===== config.mk =====
export PLATFORM = asap7
export DESIGN_NAME = shift_add_mult_seq
export DESIGN_NICKNAME = d
export VERILOG_FILES = /design/src/rtl/shift_add_pkg.sv /design/src/rtl/shift_add_mult_seq_step.sv /design/src/rtl/shift_add_mult_seq.sv
export SDC_FILE = /design/constraint.sdc
export NUM_CORES = 1
export LEC_CHECK = 0
export BUFFER_PORTS_ARGS = -buffer_cell BUFx4_ASAP7_75t_R
export CORE_UTILIZATION = 45
export CORNER = TC
export CTS_CLUSTER_DIAMETER = 40
export DETAILED_ROUTE_END_ITERATION = 16
export GPL_TIMING_DRIVEN = 0
export PLACE_DENSITY = 0.68
export SETUP_SLACK_MARGIN = 50.0
export SLEW_MARGIN = 20
export SYNTH_ARGS = -nofsm -noshare
export SYNTH_HDL_FRONTEND = slang
export SYNTH_HIERARCHICAL = 1
export SYNTH_MINIMUM_KEEP_SIZE = 0
export SYNTH_SLANG_ARGS = --single-unit

===== constraint.sdc =====
# times in ps, capacitances in fF
create_clock -name clk -period 470 [get_ports clk]
set_input_delay 47 -clock clk [delete_from_list [all_inputs] [get_ports clk]]
set_output_delay 47 -clock clk [all_outputs]
set_load 2 [all_outputs]

===== src/rtl/shift_add_pkg.sv =====
// rtl/shift_add_pkg.sv - shared FSM state type and width helpers for the shift-add multiplier
package shift_add_pkg;

  typedef enum logic [1:0] {
    IDLE = 2'd0,
    RUN  = 2'd1,
    DONE = 2'd2
  } state_t;

  // Iteration counter width; never narrower than one bit.
  function automatic int cnt_w(input int width);
    return (width <= 2) ? 1 : $clog2(width);
  endfunction

  function automatic int prod_w(input int width);
    return 2 * width;
  endfunction

endpackage


===== src/rtl/shift_add_mult_seq_step.sv =====
// rtl/shift_add_mult_seq_step.sv - one combinational shift-and-add iteration
module shift_add_step
  import shift_add_pkg::*;
#(
  parameter int WIDTH = 8
) (
  input  logic [prod_w(WIDTH)-1:0] acc,
  input  logic [prod_w(WIDTH)-1:0] m_s,
  input  logic [WIDTH-1:0]         q_s,
  output logic [prod_w(WIDTH)-1:0] acc_nxt,
  output logic [prod_w(WIDTH)-1:0] m_s_nxt,
  output logic [WIDTH-1:0]         q_s_nxt
);

  always_comb begin
    acc_nxt = q_s[0] ? (acc + m_s) : acc;
    m_s_nxt = m_s << 1;
    q_s_nxt = q_s >> 1;
  end

endmodule


===== src/rtl/shift_add_mult_seq.sv =====
// rtl/shift_add_mult_seq.sv - sequential WIDTH x WIDTH shift-add multiplier, signed mode via SHIFT_ADD_SIGNED_EN
module shift_add_mult_seq
  import shift_add_pkg::*;
#(
  parameter int WIDTH = 8
) (
  input  logic                     clk,
  input  logic                     n_rst,
  input  logic                     start,
  input  logic [WIDTH-1:0]         m,
  input  logic [WIDTH-1:0]         q,
`ifdef SHIFT_ADD_SIGNED_EN
  input  logic                     sgn,
`endif
  output logic                     busy,
  output logic                     done,
  output logic [prod_w(WIDTH)-1:0] p
);

  localparam int CNT_W = cnt_w(WIDTH);
  localparam int PW    = prod_w(WIDTH);

  state_t           state;
  state_t           state_nxt;
  logic [PW-1:0]    acc;
  logic [PW-1:0]    m_s;
  logic [WIDTH-1:0] q_s;
  logic [CNT_W-1:0] cnt;
  logic             neg;

  logic [PW-1:0]    acc_nxt;
  logic [PW-1:0]    m_s_nxt;
  logic [WIDTH-1:0] q_s_nxt;

  logic             accept;
  logic             last;
  logic [WIDTH-1:0] m_mag;
  logic [WIDTH-1:0] q_mag;
  logic             neg_in;

  assign accept = start && ((state == IDLE) || (state == DONE));
  assign last   = (state == RUN) && (cnt == CNT_W'(WIDTH - 1));
  assign busy   = (state == RUN);
  assign done   = (state == DONE);

`ifdef SHIFT_ADD_SIGNED_EN
  // |-2^(WIDTH-1)| wraps back to 2^(WIDTH-1), which is the right unsigned magnitude.
  always_comb begin
    m_mag  = (sgn && m[WIDTH-1]) ? -m : m;
    q_mag  = (sgn && q[WIDTH-1]) ? -q : q;
    neg_in = sgn && (m[WIDTH-1] ^ q[WIDTH-1]);
  end
`else
  always_comb begin
    m_mag  = m;
    q_mag  = q;
    neg_in = 1'b0;
  end
`endif

  shift_add_step #(
    .WIDTH(WIDTH)
  ) u_step (
    .acc    (acc),
    .m_s    (m_s),
    .q_s    (q_s),
    .acc_nxt(acc_nxt),
    .m_s_nxt(m_s_nxt),
    .q_s_nxt(q_s_nxt)
  );

  always_ff @(posedge clk or negedge n_rst) begin
    if (!n_rst) begin
      state <= IDLE;
    end else begin
      state <= state_nxt;
    end
  end

  always_comb begin
    state_nxt = state;
    case (state)
      IDLE:    if (start) state_nxt = RUN;
      RUN:     if (last) state_nxt = DONE;
      DONE:    state_nxt = start ? RUN : IDLE;
      default: state_nxt = IDLE;
    endcase
  end

  always_ff @(posedge clk or negedge n_rst) begin
    if (!n_rst) begin
      acc <= '0;
      m_s <= '0;
      q_s <= '0;
      cnt <= '0;
      neg <= 1'b0;
      p   <= '0;
    end else if (accept) begin
      acc <= '0;
      m_s <= {{WIDTH{1'b0}}, m_mag};
      q_s <= q_mag;
      cnt <= '0;
      neg <= neg_in;
    end else if (state == RUN) begin
      acc <= acc_nxt;
      m_s <= m_s_nxt;
      q_s <= q_s_nxt;
      cnt <= cnt + CNT_W'(1);
      // p only moves on the final iteration so it holds the last product throughout a run.
      if (last) begin
        p <= neg ? -acc_nxt : acc_nxt;
      end
    end
  end

endmodule


---- Yosys cells after proc, flatten, opt, wreduce, memory -nomap -nowiden ----
Index checks and enable logic that the tools add are counted.
operators by class
  reduce and logical (&&, ||, !) cells .... 7
  bitwise gates (word level) .............. 1
  equal/unequal tests ..................... 5
  muxes and demuxes ....................... 13
  add/subtract/negate cells ............... 2
operators by type and width
  cell                 number
  $mux 16              5
  $add 16x16->16       1
  $mux 8               2
  $mux 3               2
  $pmux 2 s3           1
  $mux 2               2
  $add 3x1->3 const B  1
  $eq 3x3->1 const B   1
  $reduce_and 3->1     1
  $eq 2x1->1 const B   1
  $eq 2x2->1 const B   1
  $logic_and 1x1->1    2
  $logic_not 2->1      1
  $ne 2x1->1 const B   1
  $ne 2x2->1 const B   1
  $reduce_and 2->1     1
  $reduce_bool 2->1    1
  $logic_or 1x1->1     1
  $mux 1               1
  $not 1->1            1
storage, ports and cells
  output and inout port bits .............. 18
  word-level logic and storage cells ...... 34
  input port bits ......................... 19
  flip-flop bits (word level) ............. 61

---- Logic depth before layout (Yosys ltp) ----
Gate-level depths: netlist of run 1.
  word-level depth ........................ 5
  depth in mapped cells ................... 12
  mapped depth without buffers ............ 12

---- Modules after synthesis ----
The synthesis of run 1 kept the hierarchy.
modules (own cells, without submodules)
  module              area an instance (um2)  seq. area each (um2)  times used  cells an instance
  shift_add_mult_seq  41.888                  23.124                1           266
  shift_add_step      19.348                  0.000                 1           179

---- Least setup slack after synthesis of run 1 ----
Ideal clock, no wire load.
  path kind ............................... register to register
  start ................................... reg m_s[0]
  end ..................................... reg p[6]
  period minus slack after synthesis ...... 362.6 ps
  library setup time ...................... 8.4 ps
  path buffers ............................ 0
  required time ........................... 461.6 ps
  path slack .............................. 107.4 ps
  arrival ................................. 354.2 ps
  stages on the path, launching flop included .. 13
  path through ............................ DFFASRHQNx1 -> INVx1 -> AND2x2 -> FAx1 -> INVx1 -> OA21x2 -> OA21x2 -> AO32x1 -> XOR2x2 -> NAND2x1 -> XNOR2x2 -> OR4x1 -> OA21x2
between the ends
  word-level cells in the longest chain between the ends .. 2
ends and longest elaborated chain
  element                 line                           text
  start, declared         shift_add_mult_seq.sv:26       logic [PW-1:0] m_s;
  start signal, assigned  shift_add_mult_seq.sv:100      m_s <= {{WIDTH{1'b0}}, m_mag};
  start signal, assigned  shift_add_mult_seq.sv:106      m_s <= m_s_nxt;
  $add 16x16->16          shift_add_mult_seq_step.sv:16  acc_nxt = q_s[0] ? (acc + m_s) : acc;
  $mux 16                 shift_add_mult_seq_step.sv:16
  named net acc_nxt[6]    shift_add_mult_seq.sv:31       logic [PW-1:0] acc_nxt;
  end signal, assigned    shift_add_mult_seq.sv:111      p <= neg ? -acc_nxt : acc_nxt;
  end, declared           shift_add_mult_seq.sv:17       output logic [prod_w(WIDTH)-1:0] p
The timed path passes the listed nets, and every way through them passes these cells.
A chain may end at the register's enable or synchronous reset.

---- Final worst setup path of run 1 ----
Same ends and word-level chain as after synthesis.

==> results of run 1 <==
-- per-stage QoR --
stage	instance area, um2	std cells
floorplan	63.90	506
global placement	69.93	625
detailed placement	69.93	625
CTS	71.76	641
global route	71.76	641
finish	71.76	641
-- worst reg2reg max path, delay by kind of cell, from the launching register on --
kind,cells,stage delay [ps]
AO/OA/AOI/OAI,4,108
AND/OR/NAND/NOR,3,82
XOR/XNOR,2,68
flip-flops,1,58
buffers and inverters,2,40
adder cells (fa/ha/maj),1,31
-- per-layer routing --
| metal | share of wire | track usage | up-vias |
|---|---|---|---|
| M1 | - | - | 1673 |
| M2 | 0.40 | 0.1948 | 2369 |
| M4 | 0.097 | 0.01915 | 41 |
| M3 | 0.46 | 0.1490 | 248 |
| M7 | 0 | 0 | - |
| M5 | 0.039 | 0.03206 | 0 |
| M6 | 0 | 0 | 0 |
-- worst min path at each step --
stage | startpoint | endpoint | cells after the start
6_report | n_rst | p[15]$_DFFE_PN0P_ | 1
5_1_grt | n_rst | p[15]$_DFFE_PN0P_ | 1
4_1_cts | n_rst | p[15]$_DFFE_PN0P_ | 1
3_5_place_dp | p[8]$_DFFE_PN0P_ | p[8]$_DFFE_PN0P_ | 2
3_3_place_gp | p[10]$_DFFE_PN0P_ | p[10]$_DFFE_PN0P_ | 2
2_1_floorplan | n_rst | acc[0]$_DFFE_PN0P_ | 0
-- report_power, final --
group,switching [mW],internal (mW)
logic,0.444,0.505
clock network,0.0604,0.0631
registers,0.0248,0.271
total,0.529,0.839
-- registers in the layout, indices dropped and copies added (netlist names) --
register	cells
m_s	16
state	2
p	16
cnt	3
acc	16
q_s	8
-- area by class of cell --
| class | instances | area share |
|---|---|---|
| inverter | 69 | 0.04287 |
| tap | 84 | 0.03413 |
| timing repair buffer | 35 | 0.04978 |
| clock inverter | 4 | 0.004673 |
| clock buffer | 12 | 0.02093 |
| tie | 63 | 0.03840 |
| multi-input combinational | 264 | 0.4297 |
| sequential | 61 | 0.3222 |
| buffer | 49 | 0.05729 |
-- cells in the final DEF (no fill, tap or decap), types with 2 or more instances in the layout --
master	instances
AO21x1	18
AND4x1	4
OR3x1	4
INVx3	2
MAJx2	7
NOR2x1	6
AO32x2	17
OA211x2	4
INVx5	2
XOR2x2	21
BUFx10	2
DFFASRHQNx1	61
XNOR2x2	12
TIEHIx1	61
AO221x1	17
OR4x1	17
OA31x2	2
OR2x2	8
AND3x1	20
OA21x2	39
INVx1	68
AND2x2	20
OAI21x1	2
AO32x1	9
NAND2x1	17
AO31x2	6
AO22x1	2
BUFx2	42
TIELOx1	2
BUFx4	44
BUFx6f	4
-- kinds of logic after synthesis --
group | Yosys count | synth area share
other | 2 | 0.001429
and+or+nand+nor | 101 | 0.1524
AOI/OAI and AO/OA | 122 | 0.2464
xor gates and xnor gates | 33 | 0.08643
DFF | 61 | 0.3776
adders and majority gates | 8 | 0.01833
buffers and inverters | 118 | 0.1174
-- synth_stat cells, types with 2 or more instances --
cell type,count,share of area
AND3x1,20,0.029
AO32x1,9,0.017
OA21x2,39,0.065
AO31x2,6,0.023
OA211x2,4,0.0076
XOR2x2,21,0.055
DFFASRHQNx1,61,0.38
OR3x1,4,0.0057
OAI21x1,2,0.0038
INVx1,68,0.049
NOR2x1,6,0.0086
AO22x1,2,0.0043
OR4x1,17,0.028
NAND2x1,17,0.024
AND2x2,20,0.029
OA31x2,2,0.0071
BUFx2,42,0.050
AO32x2,17,0.036
AND4x1,4,0.0067
AO21x1,18,0.026
OR2x2,8,0.011
XNOR2x2,12,0.031
BUFx6f,4,0.0095
MAJx2,7,0.015
AO221x1,17,0.040
==> impl_metrics.tcl, run 1 <==
set metrics [dict create \
    rsz0062_at_grt "false" \
    wl_m2_um 469 \
    slew_viol_final 0 \
    r2r_cells 12 \
    crit_chain "INVx1 -> AND2x2 -> FAx1 -> INVx1 -> OA21x2 -> OA21x2 -> AO32x1 -> XOR2x2 -> NAND2x1 -> XNOR2x2 -> OR4x1 -> OA21x2" \
    clk_pin_slew_ps 23 \
    die_w_um 13.67 \
    setup_viol 0 \
    die_area_um2 186.7 \
    synth_area_um2 61.24 \
    core_area_um2 131.7 \
    p_leak_nw 50.11 \
    die-height_um 13.67 \
    min_period_ps 390.8 \
    routed_wl_um 1165 \
    timing.final.crit_share 0.8315 \
    endpoint "p[6]$_DFFE_PN0P_" \
    cp-start-kind "flip-flop" \
    regToRegSetupSlack_ps 79 \
    fp-row-count 42 \
    area_delta_synth_final_pct 17.19 \
    finish.utilization 0.5451 \
    crit_arrival_ps 448 \
    path_depth 12 \
    grt_pass1_vias 4012 \
    power.total_mw 1.368 \
    maxSlewHeadroom 0.5348 \
    wire_per_inst_um 1.817 \
    cts_sinks 61 \
    ys.flop_type "DFFASRHQNx1" \
    worst_path_max_delay_cell "DFFASRHQNx1" \
    cpMostUsedCell "OA21x2" \
    m4_length_um 113 \
    io_buffers 35 \
    path_delay_family "compound AO/OA/AOI/OAI gates" \
    syn_inst 445 \
    grt_pass1_wl_um 1887 \
    drv_cap 0 \
    tightest_slew_ps 148.9 \
    htree_levels 3 \
    outcome "complete, no violations" \
    fin_nets 572 \
    diodes 0 \
    synth_seq_area_share 0.3776 \
    avgSynthCellArea_um2 0.1376 \
    yosys_warnings 33 \
    finalSetupTns_ps 0 \
    fin_ws_ps 79.21 \
    hp-class "in2async" \
    track_usage 0.08007 \
    first_iter_violations 88 \
    ir_worst_vdd_uv 4135 \
    root_buffer "BUFx4" \
    dpl.hpwl_um 888.9 \
    drc 0 \
    place_ws_ps 85.13 \
    cts_hold_buffers 0 \
    regToRegEndpoint "p[6]$_DFFE_PN0P_" \
    start_util 0.4651 \
    vias 4331 \
    grt_max_degree 62 \
    hold_slack_ps 5.669 \
    fillers 675 \
    critical_path.max_fanout 6 \
    cp_num_buf_inv 2 \
    path_class "reg2reg" \
    cts_resized 0 \
    critPathLaunch "m_s[0]$_DFFE_PN0P_" \
    multiInputGateArea_um2 30.84 \
    fmax_ghz 2.559 \
    clk_latency_ps 62 \
    cp-end-kind "flip-flop" \
    wl_m3_um 534 \
    ios 37 \
    ant_nets 0 \
    hold_viol_final 0 \
    cts_setup_buffers 0 \
    async_reset_ff_frac 1.000 \
    gp_congestion 0.5379 \
    drive_above_1_share 0.4363 \
    cts_made_buffers 9 \
    seqCellArea_um2 23.12 \
    synth_seq_cells 61 \
    clockBufferDepth 2 \
    cts_tree "built" \
    globalRouteOverflowTotal 0 \
    yosysUniqueCellTypes 43 \
    vias_per_cell 6.757 \
    r2r_start "m_s[0]$_DFFE_PN0P_" \
    cp.required_ps 528 \
    cellPowerDensity_nw_per_um2 19070 \
    skew_ps 3.830 \
    cpPeakStageDelay_ps 58 \
    firstDrtPassIters 4 \
]
Power figures use the tool's default switching activity.
==> run 2: changes to the inputs <==
- ABC_AREA: not set -> 1
- PLACE_DENSITY: 0.68 -> 0.67
- clock period: 470 -> 390 ps (I/O delays scaled with it)
==> impl_metrics.tcl, run 2 <==
set metrics [dict create \
    outcome "complete, no violations" \
    p_leak_nw 54.99 \
    cts_made_buffers 9 \
    area_delta_synth_final_pct 15.96 \
    syn_inst 552 \
    die_area_um2 214.8 \
    vias_per_cell 6.171 \
    wl_m2_um 509 \
    globalRouteOverflowTotal 0 \
    track_usage 0.07842 \
    hp-class "in2reg" \
    seqPwrFrac 0.196 \
    synth_comb_area_leader "simple AND/OR/NAND/NOR gates" \
    synth_area_um2 72.07 \
    io_buffers 36 \
    min_period_ps 328.6 \
    r2r_cells 13 \
    core_area_um2 156.3 \
    seqCellArea_um2 23.12 \
    fp-row-count 46 \
    first_iter_violations 87 \
    finalNonFillerCells 765 \
    fin_ws_ps 61.41 \
    skew_ps 3.771 \
    path_depth 13 \
    fmax_ghz 3.043 \
    multiInputGateArea_um2 40.97 \
    crit_chain "INVx2 -> NAND2x1 -> INVx1 -> FAx1 -> INVx1 -> NAND2x1 -> OAI21x1 -> NAND3x1 -> NAND2x1 -> XOR2x1 -> AOI21x1 -> INVx1 -> OAI22x1" \
    cts_sinks 61 \
    yosys_warnings 33 \
    path_delay_family "simple AND/OR/NAND/NOR gates" \
    die-height_um 14.66 \
    firstDrtPassIters 6 \
    clk_latency_ps 62 \
    cellPowerDensity_nw_per_um2 22170 \
    htree_levels 3 \
    gp_congestion 0.5377 \
    cp.required_ps 430 \
    diodes 0 \
    finalSetupTns_ps 0 \
    place_ws_ps 44.81 \
    mostFrequentLayoutCell "INVx1" \
    ant_nets 0 \
    r2r_start "acc[0]$_DFFE_PN0P_" \
    yosysMostFrequentCell "INVx1" \
    path_class "reg2reg" \
    synth_area_leaders "DFFASRHQNx1, OAI21x1, NAND2x1" \
    cp-start-kind "flip-flop" \
    power_switching_mw 0.9423 \
    avgSynthCellArea_um2 0.1306 \
    dpl.hpwl_um 1020 \
    dp_cells 741 \
    cp-end-kind "flip-flop" \
    drive_above_1_share 0.2734 \
    vias 4721 \
    setup_viol 0 \
    wire_per_inst_um 1.695 \
    drc 0 \
    slew_viol_final 0 \
    p_int_mw 0.9100 \
    hold_viol_final 0 \
    worst_path_max_delay_cell "DFFASRHQNx1" \
    top_regs "acc x16, m_s x16, p x16" \
    synth_top_cell_area_share 0.3209 \
    start_util 0.4612 \
    synth_seq_area_share 0.3209 \
    grt_max_degree 62 \
    fin_nets 691 \
    synth-simple-area-share 0.2590 \
    critPathLaunch "acc[0]$_DFFE_PN0P_" \
    yosysTopAreaCell "DFFASRHQNx1" \
    crit_arrival_ps 369 \
    final_cell_mix "INVx1, NAND2x1, DFFASRHQNx1, TIEHIx1, NOR2x1" \
    wl_m3_um 688 \
    tightest_slew_ps 180.0 \
    synth_compound_area_frac 0.2284 \
    rsz0062_at_grt "true" \
    m4_length_um 68 \
    regToRegSetupSlack_ps 61 \
    yosysUniqueCellTypes 30 \
    synth_fa_ha_area_frac 0.002832 \
    switching_share 0.5087 \
    cts_tree "built" \
    timing.final.crit_share 0.8425 \
    fillers 851 \
    clockBufferDepth 2 \
    cp_num_buf_inv 4 \
    routed_wl_um 1297 \
    synth_seq_cells 61 \
    regToRegEndpoint "acc[12]$_DFFE_PN0P_" \
    root_buffer "BUFx4" \
    grt_pass1_wl_um 2150 \
    comb_power_share 0.731 \
    maxSlewHeadroom 0.4375 \
    async_reset_ff_frac 1.000 \
    ir_worst_vdd_uv 4325 \
    drv_cap 0 \
    cpPeakStageDelay_ps 65 \
    grt_pass1_vias 4604 \
    synth_xor_area_frac 0.07829 \
    die_w_um 14.66 \
    clkPwrFrac 0.073 \
    endpoint "acc[12]$_DFFE_PN0P_" \
    yosys-top-cells-count "INVx1, NAND2x1, DFFASRHQNx1" \
    ys.flop_type "DFFASRHQNx1" \
    critical_path.max_fanout 3 \
    ios 37 \
    clk_pin_slew_ps 21 \
]
run 2: changes by cell type in the layout (fill, tap and decap cells not counted), sizes merged, moves of 26 or more:
| cell | change |
|---|---|
| AO32 | -26 |
| AOI21 | +37 |
| INV | +27 |
| NAND2 | +67 |
| NOR2 | +57 |
| OA21 | -32 |
| OAI21 | +47 |
run 2: layout make-up:
class                   instances  area share
repair buffers                 47     0.05443
multi-input cells             349      0.4902
flip-flops and latches         61      0.2767
clock inverters                 1   0.0008723
plain buffers                  41     0.04204
clock buffers                  12     0.01762
tie cells                      63     0.03297
inverters                      99     0.05304
well taps                      92     0.03210
run 2: cells by family after synthesis:
group / Yosys count
buffers and inverters: 140
DFF: 61
other: 2
AOI/OAI and AO/OA: 138
adders and majority gates: 1
and+or+nand+nor: 175
xor gates and xnor gates: 35
run 2: layer usage:
metal,vias to the layer above,part of all wire,track usage
M1,1873,-,-
M2,2671,0.39,0.1719
M3,149,0.53,0.1659
M4,28,0.052,0.02345
M5,0,0.023,0.01901
M6,0,0,0
M7,-,0,0
run 2: through the flow:
step,instance area [um2],total power [mW],hold slack (ps),utilization
global placement,81.09,1.693,55.27,0.5189
finish,83.57,1.852,3.882,0.5348
CTS,82.83,1.852,0.7369,0.5300
global route,83.57,1.932,0.08790,0.5348
detailed placement,81.09,1.710,56.02,0.5189
floorplan,74.74,1.538,17.84,-
run 2: worst min path at each step:
stage / slack, ps / cells after the start / startpoint / endpoint
floorplan: 18 / 0 / n_rst / acc[0]$_DFFE_PN0P_
global placement: 55 / 1 / acc[1]$_DFFE_PN0P_ / acc[1]$_DFFE_PN0P_
detailed placement: 56 / 1 / acc[4]$_DFFE_PN0P_ / acc[4]$_DFFE_PN0P_
CTS: 0.7 / 3 / m[3] / m_s[3]$_DFFE_PN0P_
global route: 0.09 / 3 / m[0] / m_s[0]$_DFFE_PN0P_
finish: 4 / 3 / m[0] / m_s[0]$_DFFE_PN0P_
run 2: timing repair:
item / CTS / global route
setup buffers: 2 / 3
endpoints found under the hold margin: 0 / 12
gates resized for setup: 1 / 3
setup endpoints to repair: 5 / 16
pin swaps: 1 / 4
hold buffers: 0 / 6
cloned: 0 / 0
run 2: worst register-to-register path, stage delays in order, from the launching register on:
cell         delay, ps
DFFASRHQNx1         65
INVx2               13
NAND2x1             15
INVx1               14
FAx1                22
INVx1               24
NAND2x1             21
OAI21x1             19
NAND3x1             21
NAND2x1             15
XOR2x1              28
AOI21x1             20
INVx1               14
OAI22x1             15
run 2: power by group through the flow:
stage          registers (mW)  logic, mW  clock network (mW)
2_1_floorplan           0.361       1.18                   0
3_3_place_gp            0.365       1.33                   0
3_5_place_dp            0.367       1.34                   0
4_1_cts                 0.362       1.35               0.138
5_1_grt                 0.367       1.42               0.143
6_report                0.362       1.35               0.136
